$ cat src/rtl/count_seq.sv
// count_seq: sequencer/arbiter for a 4-bit up/down counter.
// Serves single-step requests (round-robin between up and down requesters)
// and runs an autonomous 0 -> HI -> 0 triangle sweep repeated PASSES times.
// A shadow position tracks the counter so decisions never wait on read-back.
// Optional feature macro: COUNT_SEQ_DWELL_EN adds a one-cycle hold (DWELL) at
// each HI turnaround and at 0 between passes.
module count_seq #(
    parameter int WIDTH  = 4,
    parameter int HI     = 15,
    parameter int PASSES = 1
) (
    input  logic             clk,
    input  logic             reset,
    input  logic             start,
    input  logic             stop,
    input  logic             req_up,
    input  logic             req_dn,
    output logic             gnt_up,
    output logic             gnt_dn,
    output logic             sat,
    output logic             cnt_en,
    output logic             cnt_updn,
    output logic             cnt_rst,
    output logic [WIDTH-1:0] pos,
    output logic             busy,
    output logic             done
);

`ifdef COUNT_SEQ_DWELL_EN
    typedef enum logic [2:0] {IDLE, CLEAR, UP, DOWN, DWELL} state_t;
`else
    typedef enum logic [1:0] {IDLE, CLEAR, UP, DOWN} state_t;
`endif

    localparam int             PW    = (PASSES > 1) ? $clog2(PASSES) : 1;
    localparam logic [PW-1:0]  LAST  = PW'(PASSES - 1);
    localparam logic [WIDTH-1:0] HI_V = WIDTH'(HI);

    state_t           state, state_n;
    logic [PW-1:0]    pass_cnt, pass_n;
    logic             last_b, last_b_n;   // 1: B was granted last, so A wins a tie
    logic             en_n, updn_n, rst_n, gup_n, gdn_n, sat_n, done_n;
    logic [WIDTH-1:0] pos_eff;

    // Position after the current edge: the step (or clear) being issued this
    // cycle lands on the coming edge, so limits are judged against it.
    always_comb begin
        pos_eff = pos;
        if (cnt_rst)
            pos_eff = '0;
        else if (cnt_en)
            pos_eff = cnt_updn ? pos + 1'b1 : pos - 1'b1;
    end

    // Next-state and next-output decode; every output is registered below.
    always_comb begin
        state_n  = state;
        pass_n   = pass_cnt;
        last_b_n = last_b;
        en_n     = 1'b0;
        updn_n   = 1'b1;
        rst_n    = 1'b0;
        gup_n    = 1'b0;
        gdn_n    = 1'b0;
        sat_n    = 1'b0;
        done_n   = 1'b0;
        if (stop) begin
            state_n = IDLE;
            pass_n  = '0;
        end else begin
            case (state)
                IDLE: begin
                    if (start) begin
                        state_n = CLEAR;
                        rst_n   = 1'b1;
                    end else if (req_up && (!req_dn || last_b)) begin
                        gup_n    = 1'b1;
                        last_b_n = 1'b0;
                        if (pos_eff < HI_V) en_n = 1'b1;
                        else                sat_n = 1'b1;
                    end else if (req_dn) begin
                        gdn_n    = 1'b1;
                        last_b_n = 1'b1;
                        if (pos_eff != '0) begin
                            en_n   = 1'b1;
                            updn_n = 1'b0;
                        end else begin
                            sat_n = 1'b1;
                        end
                    end
                end
                CLEAR: begin
                    state_n = UP;
                    en_n    = 1'b1;
                end
                UP: begin
                    if (pos_eff == HI_V) begin
`ifdef COUNT_SEQ_DWELL_EN
                        state_n = DWELL;
`else
                        state_n = DOWN;
                        en_n    = 1'b1;
                        updn_n  = 1'b0;
`endif
                    end else begin
                        en_n = 1'b1;
                    end
                end
`ifdef COUNT_SEQ_DWELL_EN
                DWELL: begin
                    // Turnaround direction follows from where the hold happened.
                    en_n = 1'b1;
                    if (pos_eff == HI_V) begin
                        state_n = DOWN;
                        updn_n  = 1'b0;
                    end else begin
                        state_n = UP;
                    end
                end
`endif
                DOWN: begin
                    if (pos_eff == '0) begin
                        if (pass_cnt == LAST) begin
                            state_n = IDLE;
                            pass_n  = '0;
                            done_n  = 1'b1;
                        end else begin
                            pass_n = pass_cnt + 1'b1;
`ifdef COUNT_SEQ_DWELL_EN
                            state_n = DWELL;
`else
                            state_n = UP;
                            en_n    = 1'b1;
`endif
                        end
                    end else begin
                        en_n   = 1'b1;
                        updn_n = 1'b0;
                    end
                end
                default: state_n = IDLE;
            endcase
        end
    end

    // State, shadow position and registered outputs.
    always_ff @(posedge clk) begin
        if (reset) begin
            state    <= IDLE;
            pos      <= '0;
            pass_cnt <= '0;
            last_b   <= 1'b1;
            cnt_en   <= 1'b0;
            cnt_updn <= 1'b1;
            cnt_rst  <= 1'b1;
            gnt_up   <= 1'b0;
            gnt_dn   <= 1'b0;
            sat      <= 1'b0;
            busy     <= 1'b0;
            done     <= 1'b0;
        end else begin
            state    <= state_n;
            pos      <= pos_eff;
            pass_cnt <= pass_n;
            last_b   <= last_b_n;
            cnt_en   <= en_n;
            cnt_updn <= updn_n;
            cnt_rst  <= rst_n;
            gnt_up   <= gup_n;
            gnt_dn   <= gdn_n;
            sat      <= sat_n;
            busy     <= (state_n != IDLE);
            done     <= done_n;
        end
    end

endmodule

$ cat config.mk
export PLATFORM = asap7
export DESIGN_NAME = count_seq
export DESIGN_NICKNAME = d
export VERILOG_FILES = /design/src/rtl/count_seq.sv
export SDC_FILE = /design/constraint.sdc
export NUM_CORES = 1
export LEC_CHECK = 0
export BUFFER_PORTS_ARGS = -buffer_cell BUFx3_ASAP7_75t_R
export CAP_MARGIN = 0
export CELL_PAD_IN_SITES_DETAIL_PLACEMENT = 1
export CELL_PAD_IN_SITES_GLOBAL_PLACEMENT = 2
export CORE_MARGIN = 1.5
export CORE_UTILIZATION = 36
export CORNER = BC
export DETAILED_ROUTE_END_ITERATION = 12
export PLACE_DENSITY_LB_ADDON = 0.1
export SLEW_MARGIN = 20
export SYNTH_ARGS = -nofsm -noshare
export SYNTH_HDL_FRONTEND = slang
export SYNTH_SLANG_ARGS = --single-unit
$ cat constraint.sdc
# times in ps, capacitances in fF
create_clock -name clk -period 620 [get_ports clk]
set_input_delay 93 -clock clk [delete_from_list [all_inputs] [get_ports clk]]
set_output_delay 93 -clock clk [all_outputs]
set_load 10 [all_outputs]
==> results of run 1 <==
-- where the power goes --
part	leakage [nW]	total [mW]	internal, mW	switching [mW]
logic	6.15	0.0109	0.00428	0.00661
registers	2.37	0.0384	0.0373	0.00111
clock network	0.174	0.0207	0.00861	0.0120
-- flip-flops by register name, indices dropped and copies added (netlist names) --
signal / flops
busy: 1
cnt_en: 1
cnt_rst: 1
cnt_updn: 1
done: 1
gnt_dn: 1
gnt_up: 1
last_b: 1
pos: 4
sat: 1
state: 2
-- worst max-delay path by stage --
stage	depth (start not counted)	endpoint	from	slack (ps)
finish	8	state[0]	pos[0]	373
global route	8	state[0]	pos[0]	364
CTS	8	state[0]	pos[0]	372
detailed placement	8	state[0]	pos[0]	373
global placement	8	state[0]	pos[0]	377
floorplan	8	state[0]	pos[0]	348
-- cell usage after synthesis (all sizes together) --
library cell	count
INV	19
DFFHQN	15
NOR2	10
NAND2	9
AO21	6
OR4	6
AND2	4
AND3	3
OR3	3
AOI21	2
BUF	2
NAND3	2
OA211	2
OAI21	2
OR5	2
AND5	1
AO221	1
AO32	1
FA	1
OA21	1
OR2	1
XNOR2	1
XOR2	1
-- logic make-up after synthesis --
| group | Yosys count |
|---|---|
| DFF | 15 |
| buffers and inverters | 21 |
| AOI/OAI and AO/OA | 15 |
| and+or+nand+nor | 41 |
| xor gates and xnor gates | 2 |
| adders and majority gates | 1 |
-- layout make-up --
class                      instances  share of cell area (%)
timing repair buffer              17                    10.4
multi-input combinational         59                    43.1
tap                               40                    8.12
sequential                        15                    30.5
inverter                          19                    5.89
clock buffer                       4                    2.03
-- worst min-delay path: stages, from the launching register on --
cell and delay, ps:
DFFHQNx1 43, NAND2x1 7, AO21x1 13
-- stage by stage --
step | total power [mW] | instance area (um^2) | utilization, % | std cells
after detailed placement | 0.0508 | 14.1 | 46.4 | 150
after global placement | 0.0508 | 14.1 | 46.4 | 150
after global routing | 0.0721 | 14.4 | 47.4 | 154
after floorplan | 0.0479 | 11.6 | - | 95
final | 0.0700 | 14.4 | 47.4 | 154
after CTS | 0.0703 | 14.4 | 47.4 | 154
-- per-layer routing --
metal	vias to the layer above	GRT usage, %	wire [um]
M7	-	0	0
M6	0	0	0
M5	0	1.41	6
M4	9	2.18	21
M3	30	6.38	92
M2	428	8.48	98
M1	350	-	-
==> flow_summary.toml, run 1 <==
[routing]
wl_per_cell_um = 1.42
firstDrtPassIters = 2
ant_nets = 0
wl_um = 219
drt_iter0_drc = 17
drc = 0
via_count = 817
vias_per_cell = 5.31

[synthesis]
synth_cells = 95
synth_comb_area_leader = "simple AND/OR/NAND/NOR gates"
ys_top_cells_by_area = "DFFHQNx1 38%, NOR2x1 7.6%, INVx1 6.8%"
synth-simple-area-share_pct = 35.3
ys.warnings.count = 1
synthAdderAreaFrac_pct = 1.76
syn_nets = 102
synth_top_area_share_pct = 37.8
synth.avg_cell_area_um2 = 0.122
synth_top_area_cell = "DFFHQNx1"
synth-compound-area-share_pct = 13.7
synth_cell_types = 25
ys_ff_latch = 15
synth-seq-area-share_pct = 37.8
syn_area_um2 = 11.6
synth-xor-area-share_pct = 2.77

[final_layout]
diodes = 0
layout_common_cells = "18 x INVx1, 17 x BUFx3, 15 x DFFHQNx1"
regArea_um2 = 4.37
drive_above_1_share_pct = 28.9
layout_commonest_cell = "INVx1"
fin_nets = 122
multi_input_area_um2 = 6.20
areaGrowthSynthToFinish_pct = 24.1
final.fill_count = 214

[global_routing]
grt_max_degree = 10
grt_overflow = 0
grt_first_pass_wirelength_um = 372
grt_pass1_vias = 804
track_usage_pct = 3.74

[timing]
fin_crit_ps = 247
tns_ps = 0
fin_ws_ps = 373
grt_setup_unrepaired = "no"
slew_violations = 0
period_share_pct = 39.8
hold_violations = 0
fmax_mhz = 4050
slew_headroom_pct = 84.3
worst_pin_slew_ps = 50.3
setup_viol = 0
finalClockSkew_ps = 2.39
holdWs_ps = 49.9

[critical_path]
ff2ff_setup_slack_ps = 373
end_kind = "register"
r2r-start = "pos[0]"
path_common_cell = "AO21x1"
worstSetupStartpointType = "register"
crit_type = "register to register"
crit_path_max_fanout = 4
cp.arrival_ps = 270
r2r-end = "state[0]"
cp_slowest_cell = "DFFHQNx1"
cp_top_family = "simple AND/OR/NAND/NOR gates"
r2r_cells = 8
cp_data_required_time_ps = 643
max_stage_delay_ps = 49
cp_num_buf_inv = 1
path_cells = "INVx1, FAx1, XNOR2x2, AO21x1, AO21x1, OR3x1, OR5x1, NAND3x1"

[clock_network]
numCtsBuffers = 3
cts_setup_buffers = 0
h-tree-depth = 1
cts_tree = "built"
clockRootBuffer = "BUFx2"
clock_sinks = 15
insertion_delay_ps = 32
clockBufferDepth = 2
postCtsHoldBufs = 0
cts_resized = 0
clkTransAtPathRegs_ps = 20

[placed_design]
place_ws_ps = 373
globalplace.congestion = 0.501
portBuffers = 17
hpwl_um = 179

[die]
die_w_um = 8.67
io_pins = 18
std_cell_rows = 20
die_area_um2 = 75.2
core_um2 = 30.3
die_h_um = 8.67
initial_core_util_pct = 38.2

[power]
ir_drop_mv = 1.45
p_leak_nw = 8.69
p_per_area_nw_per_um2 = 4870

[job]
max_cap_violations = 0

[min_path]
holdPathStages = 2
hold_class = "register to register"
min_from = "last_b"
min_to = "last_b"

[outcome]
status = "finished clean"
No activity file was read; power rests on OpenSTA's default activity.
==> run 2: changes to the inputs <==
--- a/config.mk
+++ b/config.mk
@@ -10,7 +10,7 @@
 export CELL_PAD_IN_SITES_DETAIL_PLACEMENT = 1
 export CELL_PAD_IN_SITES_GLOBAL_PLACEMENT = 2
 export CORE_MARGIN = 1.5
-export CORE_UTILIZATION = 36
+export CORE_UTILIZATION = 34
 export CORNER = BC
 export DETAILED_ROUTE_END_ITERATION = 12
 export PLACE_DENSITY_LB_ADDON = 0.1
==> constraint.sdc (replaced) <==
# times in ps, capacitances in fF
create_clock -name clk -period 230 [get_ports clk]
set_input_delay 34.5 -clock clk [delete_from_list [all_inputs] [get_ports clk]]
set_output_delay 34.5 -clock clk [all_outputs]
set_load 10 [all_outputs]
==> flow_summary.toml, run 2 (synthesis results as in run 1) <==
[timing]
fin_ws_ps = 6.09
fin_crit_ps = 224
fmax_mhz = 4470
grt_setup_unrepaired = "no"
slew_headroom_pct = 84.4
period_share_pct = 97.4
slew_violations = 0
hold_violations = 0
holdWs_ps = 15.1
worst_pin_slew_ps = 50.0
finalClockSkew_ps = 2.87
setup_viol = 0

[power]
p_per_area_nw_per_um2 = 14200
ir_drop_mv = 5.46
p_leak_nw = 9.79
total_power_mw = 0.215

[routing]
via_count = 851
wl_um = 224
ant_nets = 0
drt_iter0_drc = 8
firstDrtPassIters = 2
wl_per_cell_um = 1.39
vias_per_cell = 5.29
drc = 0

[global_routing]
track_usage_pct = 3.70
grt_pass1_vias = 866
grt_max_degree = 10
grt_first_pass_wirelength_um = 369
grt_overflow = 0

[critical_path]
path_cells = "INVx4, FAx1, XNOR2x2, AO21x1, AO21x2, OR3x1, OR5x1, NAND3x1"
r2r-start = "pos[0]"
crit_path_max_fanout = 4
ff2ff_setup_slack_ps = 6
r2r-end = "state[0]"
end_kind = "register"
cp.arrival_ps = 247
r2r_cells = 8
max_stage_delay_ps = 49
crit_type = "register to register"
cp_data_required_time_ps = 253
cp_slowest_cell = "DFFHQNx2"
worstSetupStartpointType = "register"

[die]
initial_core_util_pct = 35.3
die_h_um = 8.84
die_area_um2 = 78.1
die_w_um = 8.84
std_cell_rows = 21
core_um2 = 32.8
io_pins = 18

[clock_network]
h-tree-depth = 1
clockBufferDepth = 2
clkTransAtPathRegs_ps = 20
cts_tree = "built"
insertion_delay_ps = 33
clockRootBuffer = "BUFx2"
cts_resized = 0
postCtsHoldBufs = 0
clock_sinks = 15
numCtsBuffers = 3

[final_layout]
areaGrowthSynthToFinish_pct = 30.6
layout.cells.non_filler = 161
layout_commonest_cell = "BUFx3"
reg_top3 = "pos x4, state x2"
diodes = 0
final.fill_count = 226
largest-register = "pos"
fin_nets = 127
layout_common_cells = "22 x BUFx3, 16 x INVx1, 14 x DFFHQNx1"
drive_above_1_share_pct = 35.3
largest_reg_flops = 4
design_area_um2 = 15.1

[job]
max_cap_violations = 0

[placed_design]
place_ws_ps = 2.36
hpwl_um = 186
place_inst = 156
globalplace.congestion = 0.473
portBuffers = 17
placed_area_um2 = 14.6

[outcome]
status = "finished clean"

[min_path]
min_from = "reset"
holdPathStages = 2
min_to = "pos[1]"
hold_class = "primary input to register"
-- run 2: cell count changes in the layout (fill, tap and decap cells not counted), sizes merged --
cell  previous run  this run
BUF             21        26
-- run 2: report_power, final --
| part | internal, mW | switching, mW | total (mW) |
|---|---|---|---|
| logic | 0.0118 | 0.0179 | 0.0297 |
| clock network | 0.0469 | 0.0347 | 0.0815 |
| registers | 0.100 | 0.00287 | 0.103 |
-- run 2: worst max-delay path by stage --
| stage | startpoint | end | slack, ps | cells past startpoint |
|---|---|---|---|---|
| 3_3_place_gp | pos[0] | cnt_updn | 3 | 8 |
| 2_1_floorplan | pos[1] | cnt_updn | -8 | 8 |
| 3_5_place_dp | pos[0] | cnt_updn | 2 | 8 |
| 4_1_cts | pos[0] | state[0] | 3 | 8 |
| 5_1_grt | pos[0] | state[0] | 0.7 | 8 |
| 6_report | pos[0] | state[0] | 6 | 8 |
-- run 2: worst max-delay path, delay by kind of cell (launching register included) --
kind | cells | cell delay [ps]
AO/OA/AOI/OAI | 2 | 37
AND/OR/NAND/NOR | 3 | 71
adder cells (fa/ha/maj) | 1 | 18
XOR/XNOR | 1 | 30
flip-flops | 1 | 49
buffers and inverters | 1 | 8
-- run 2: area by class of cell --
type	count	area, um^2	area share [%]
Multi-Input combinational cell	59	6.21	41.1
Sequential cell	15	4.39	29.0
Timing Repair Buffer	22	1.92	12.7
Tap cell	42	1.22	8.10
Inverter	19	0.919	6.08
Clock buffer	4	0.452	2.99
-- run 2: stage by stage --
| stage | util [%] | TNS, ps |
|---|---|---|
| finish | 46.2 | 0 |
| global route | 46.2 | 0 |
| CTS | 45.9 | 0 |
| detailed placement | 44.5 | 0 |
| global placement | 44.5 | 0 |
| floorplan | - | -14.5 |
-- run 2: per-layer routing --
layer  vias up  global-route usage, %  wire length [um]
M2         455                   7.91               101
M7           -                      0                 0
M1         359                      -                 -
M5           0                   1.30                 5
M3          28                   7.08               101
M6           0                      0                 0
M4           9                   1.80                16
-- run 2: timing repair --
item,in CTS,in global routing
endpoints found under the hold margin,0,0
setup buffers,0,1
endpoints found under the setup margin,0,1
==> run 3: changes to the inputs <==
--- a/config.mk
+++ b/config.mk
@@ -14,6 +14,7 @@
 export CORNER = BC
 export DETAILED_ROUTE_END_ITERATION = 12
 export PLACE_DENSITY_LB_ADDON = 0.1
+export RECOVER_POWER = 25
 export SLEW_MARGIN = 20
 export SYNTH_ARGS = -nofsm -noshare
 export SYNTH_HDL_FRONTEND = slang
==> flow_summary.toml, run 3 (synthesis results as in run 1) <==
[clock_network]
h-tree-depth = 1
insertion_delay_ps = 33
clockBufferDepth = 2
numCtsBuffers = 3
cts_setup_buffers = 0
cts_resized = 0
postCtsHoldBufs = 0
cts_tree = "built"
clockRootBuffer = "BUFx2"
clkTransAtPathRegs_ps = 20
clock_sinks = 15

[timing]
fin_ws_ps = 6.09
tns_ps = 0
setup_viol = 0
slew_headroom_pct = 84.4
period_share_pct = 97.4
finalClockSkew_ps = 2.87
grt_setup_unrepaired = "no"
slew_violations = 0
worst_pin_slew_ps = 50.0
holdWs_ps = 15.1
fin_crit_ps = 224
fmax_mhz = 4470
hold_violations = 0

[critical_path]
crit_type = "register to register"
cp_slowest_cell = "DFFHQNx2"
r2r_cells = 8
crit_path_max_fanout = 4
cp_num_buf_inv = 1
max_stage_delay_ps = 49
cp_top_family = "simple AND/OR/NAND/NOR gates"
cp.arrival_ps = 247
r2r-start = "pos[0]"
ff2ff_setup_slack_ps = 6
path_cells = "INVx4, FAx1, XNOR2x2, AO21x1, AO21x2, OR3x1, OR5x1, NAND3x1"
cp_data_required_time_ps = 253
r2r-end = "state[0]"
worstSetupStartpointType = "register"
end_kind = "register"

[routing]
drt_iter0_drc = 8
ant_nets = 0
wl_per_cell_um = 1.39
m3WireLength_um = 101
wl_um = 224
drc = 0
wl_m2_um = 101
wl_m4_um = 16
firstDrtPassIters = 2
vias_per_cell = 5.29
highest-signal-layer = "M5"
via_count = 851

[power]
p_per_area_nw_per_um2 = 14200
total_power_mw = 0.214
ir_drop_mv = 5.46
p_leak_nw = 9.66

[final_layout]
drive_above_1_share_pct = 35.3
reg_top3 = "pos x4, state x2"
regArea_um2 = 4.39
multi_input_area_um2 = 6.21
areaGrowthSynthToFinish_pct = 30.1
final_util_pct = 46.0
diodes = 0
fin_nets = 127
layout.cells.non_filler = 161
final.fill_count = 228
largest-register = "pos"
largest_reg_flops = 4
layout_common_cells = "18 x BUFx3, 16 x INVx1, 14 x DFFHQNx1"
design_area_um2 = 15.1
layout_commonest_cell = "BUFx3"

[die]
core_um2 = 32.8
io_pins = 18
die_w_um = 8.84
die_area_um2 = 78.1
die_h_um = 8.84
initial_core_util_pct = 35.3
std_cell_rows = 21

[placed_design]
place_ws_ps = 2.36
globalplace.congestion = 0.473
hpwl_um = 186
portBuffers = 17
placed_area_um2 = 14.6
place_inst = 156

[min_path]
holdPathStages = 2
hold_class = "primary input to register"
min_from = "reset"
min_to = "pos[1]"

[outcome]
status = "finished clean"

[job]
max_cap_violations = 0

[global_routing]
grt_max_degree = 10
track_usage_pct = 3.70
grt_first_pass_wirelength_um = 369
grt_pass1_vias = 866
grt_overflow = 0
==> run 3: changes by cell type in the layout (fill, tap and decap cells not counted) <==
cell | previous run | this run
BUFx3 | 22 | 18
BUFx2 | 3 | 7
==> run 3: area by class of cell <==
| type | count | area share (%) |
|---|---|---|
| flip-flops and latches | 15 | 29.1 |
| clock buffers | 4 | 3.00 |
| inverters | 19 | 6.10 |
| well taps | 42 | 8.13 |
| repair buffers | 22 | 12.4 |
| multi-input cells | 59 | 41.2 |
==> run 3: how the worst max path moves through the flow <==
stage                     slack [ps]  cells past startpoint        to    from
after floorplan                   -8                      8  cnt_updn  pos[1]
after global placement             3                      8  cnt_updn  pos[0]
after detailed placement           2                      8  cnt_updn  pos[0]
after CTS                          3                      8  state[0]  pos[0]
after global routing             0.7                      8  state[0]  pos[0]
final                              6                      8  state[0]  pos[0]
==> run 3: per-layer routing <==
metal | vias up | GRT usage (%)
M1 | 359 | -
M2 | 455 | 7.91
M3 | 28 | 7.08
M4 | 9 | 1.80
M5 | 0 | 1.30
M6 | 0 | 0
M7 | - | 0
==> run 3: power by group <==
| group | switching [mW] | internal (mW) | leakage [nW] |
|---|---|---|---|
| combinational | 0.0179 | 0.0116 | 6.88 |
| sequential | 0.00287 | 0.100 | 2.42 |
| clock | 0.0347 | 0.0469 | 0.359 |
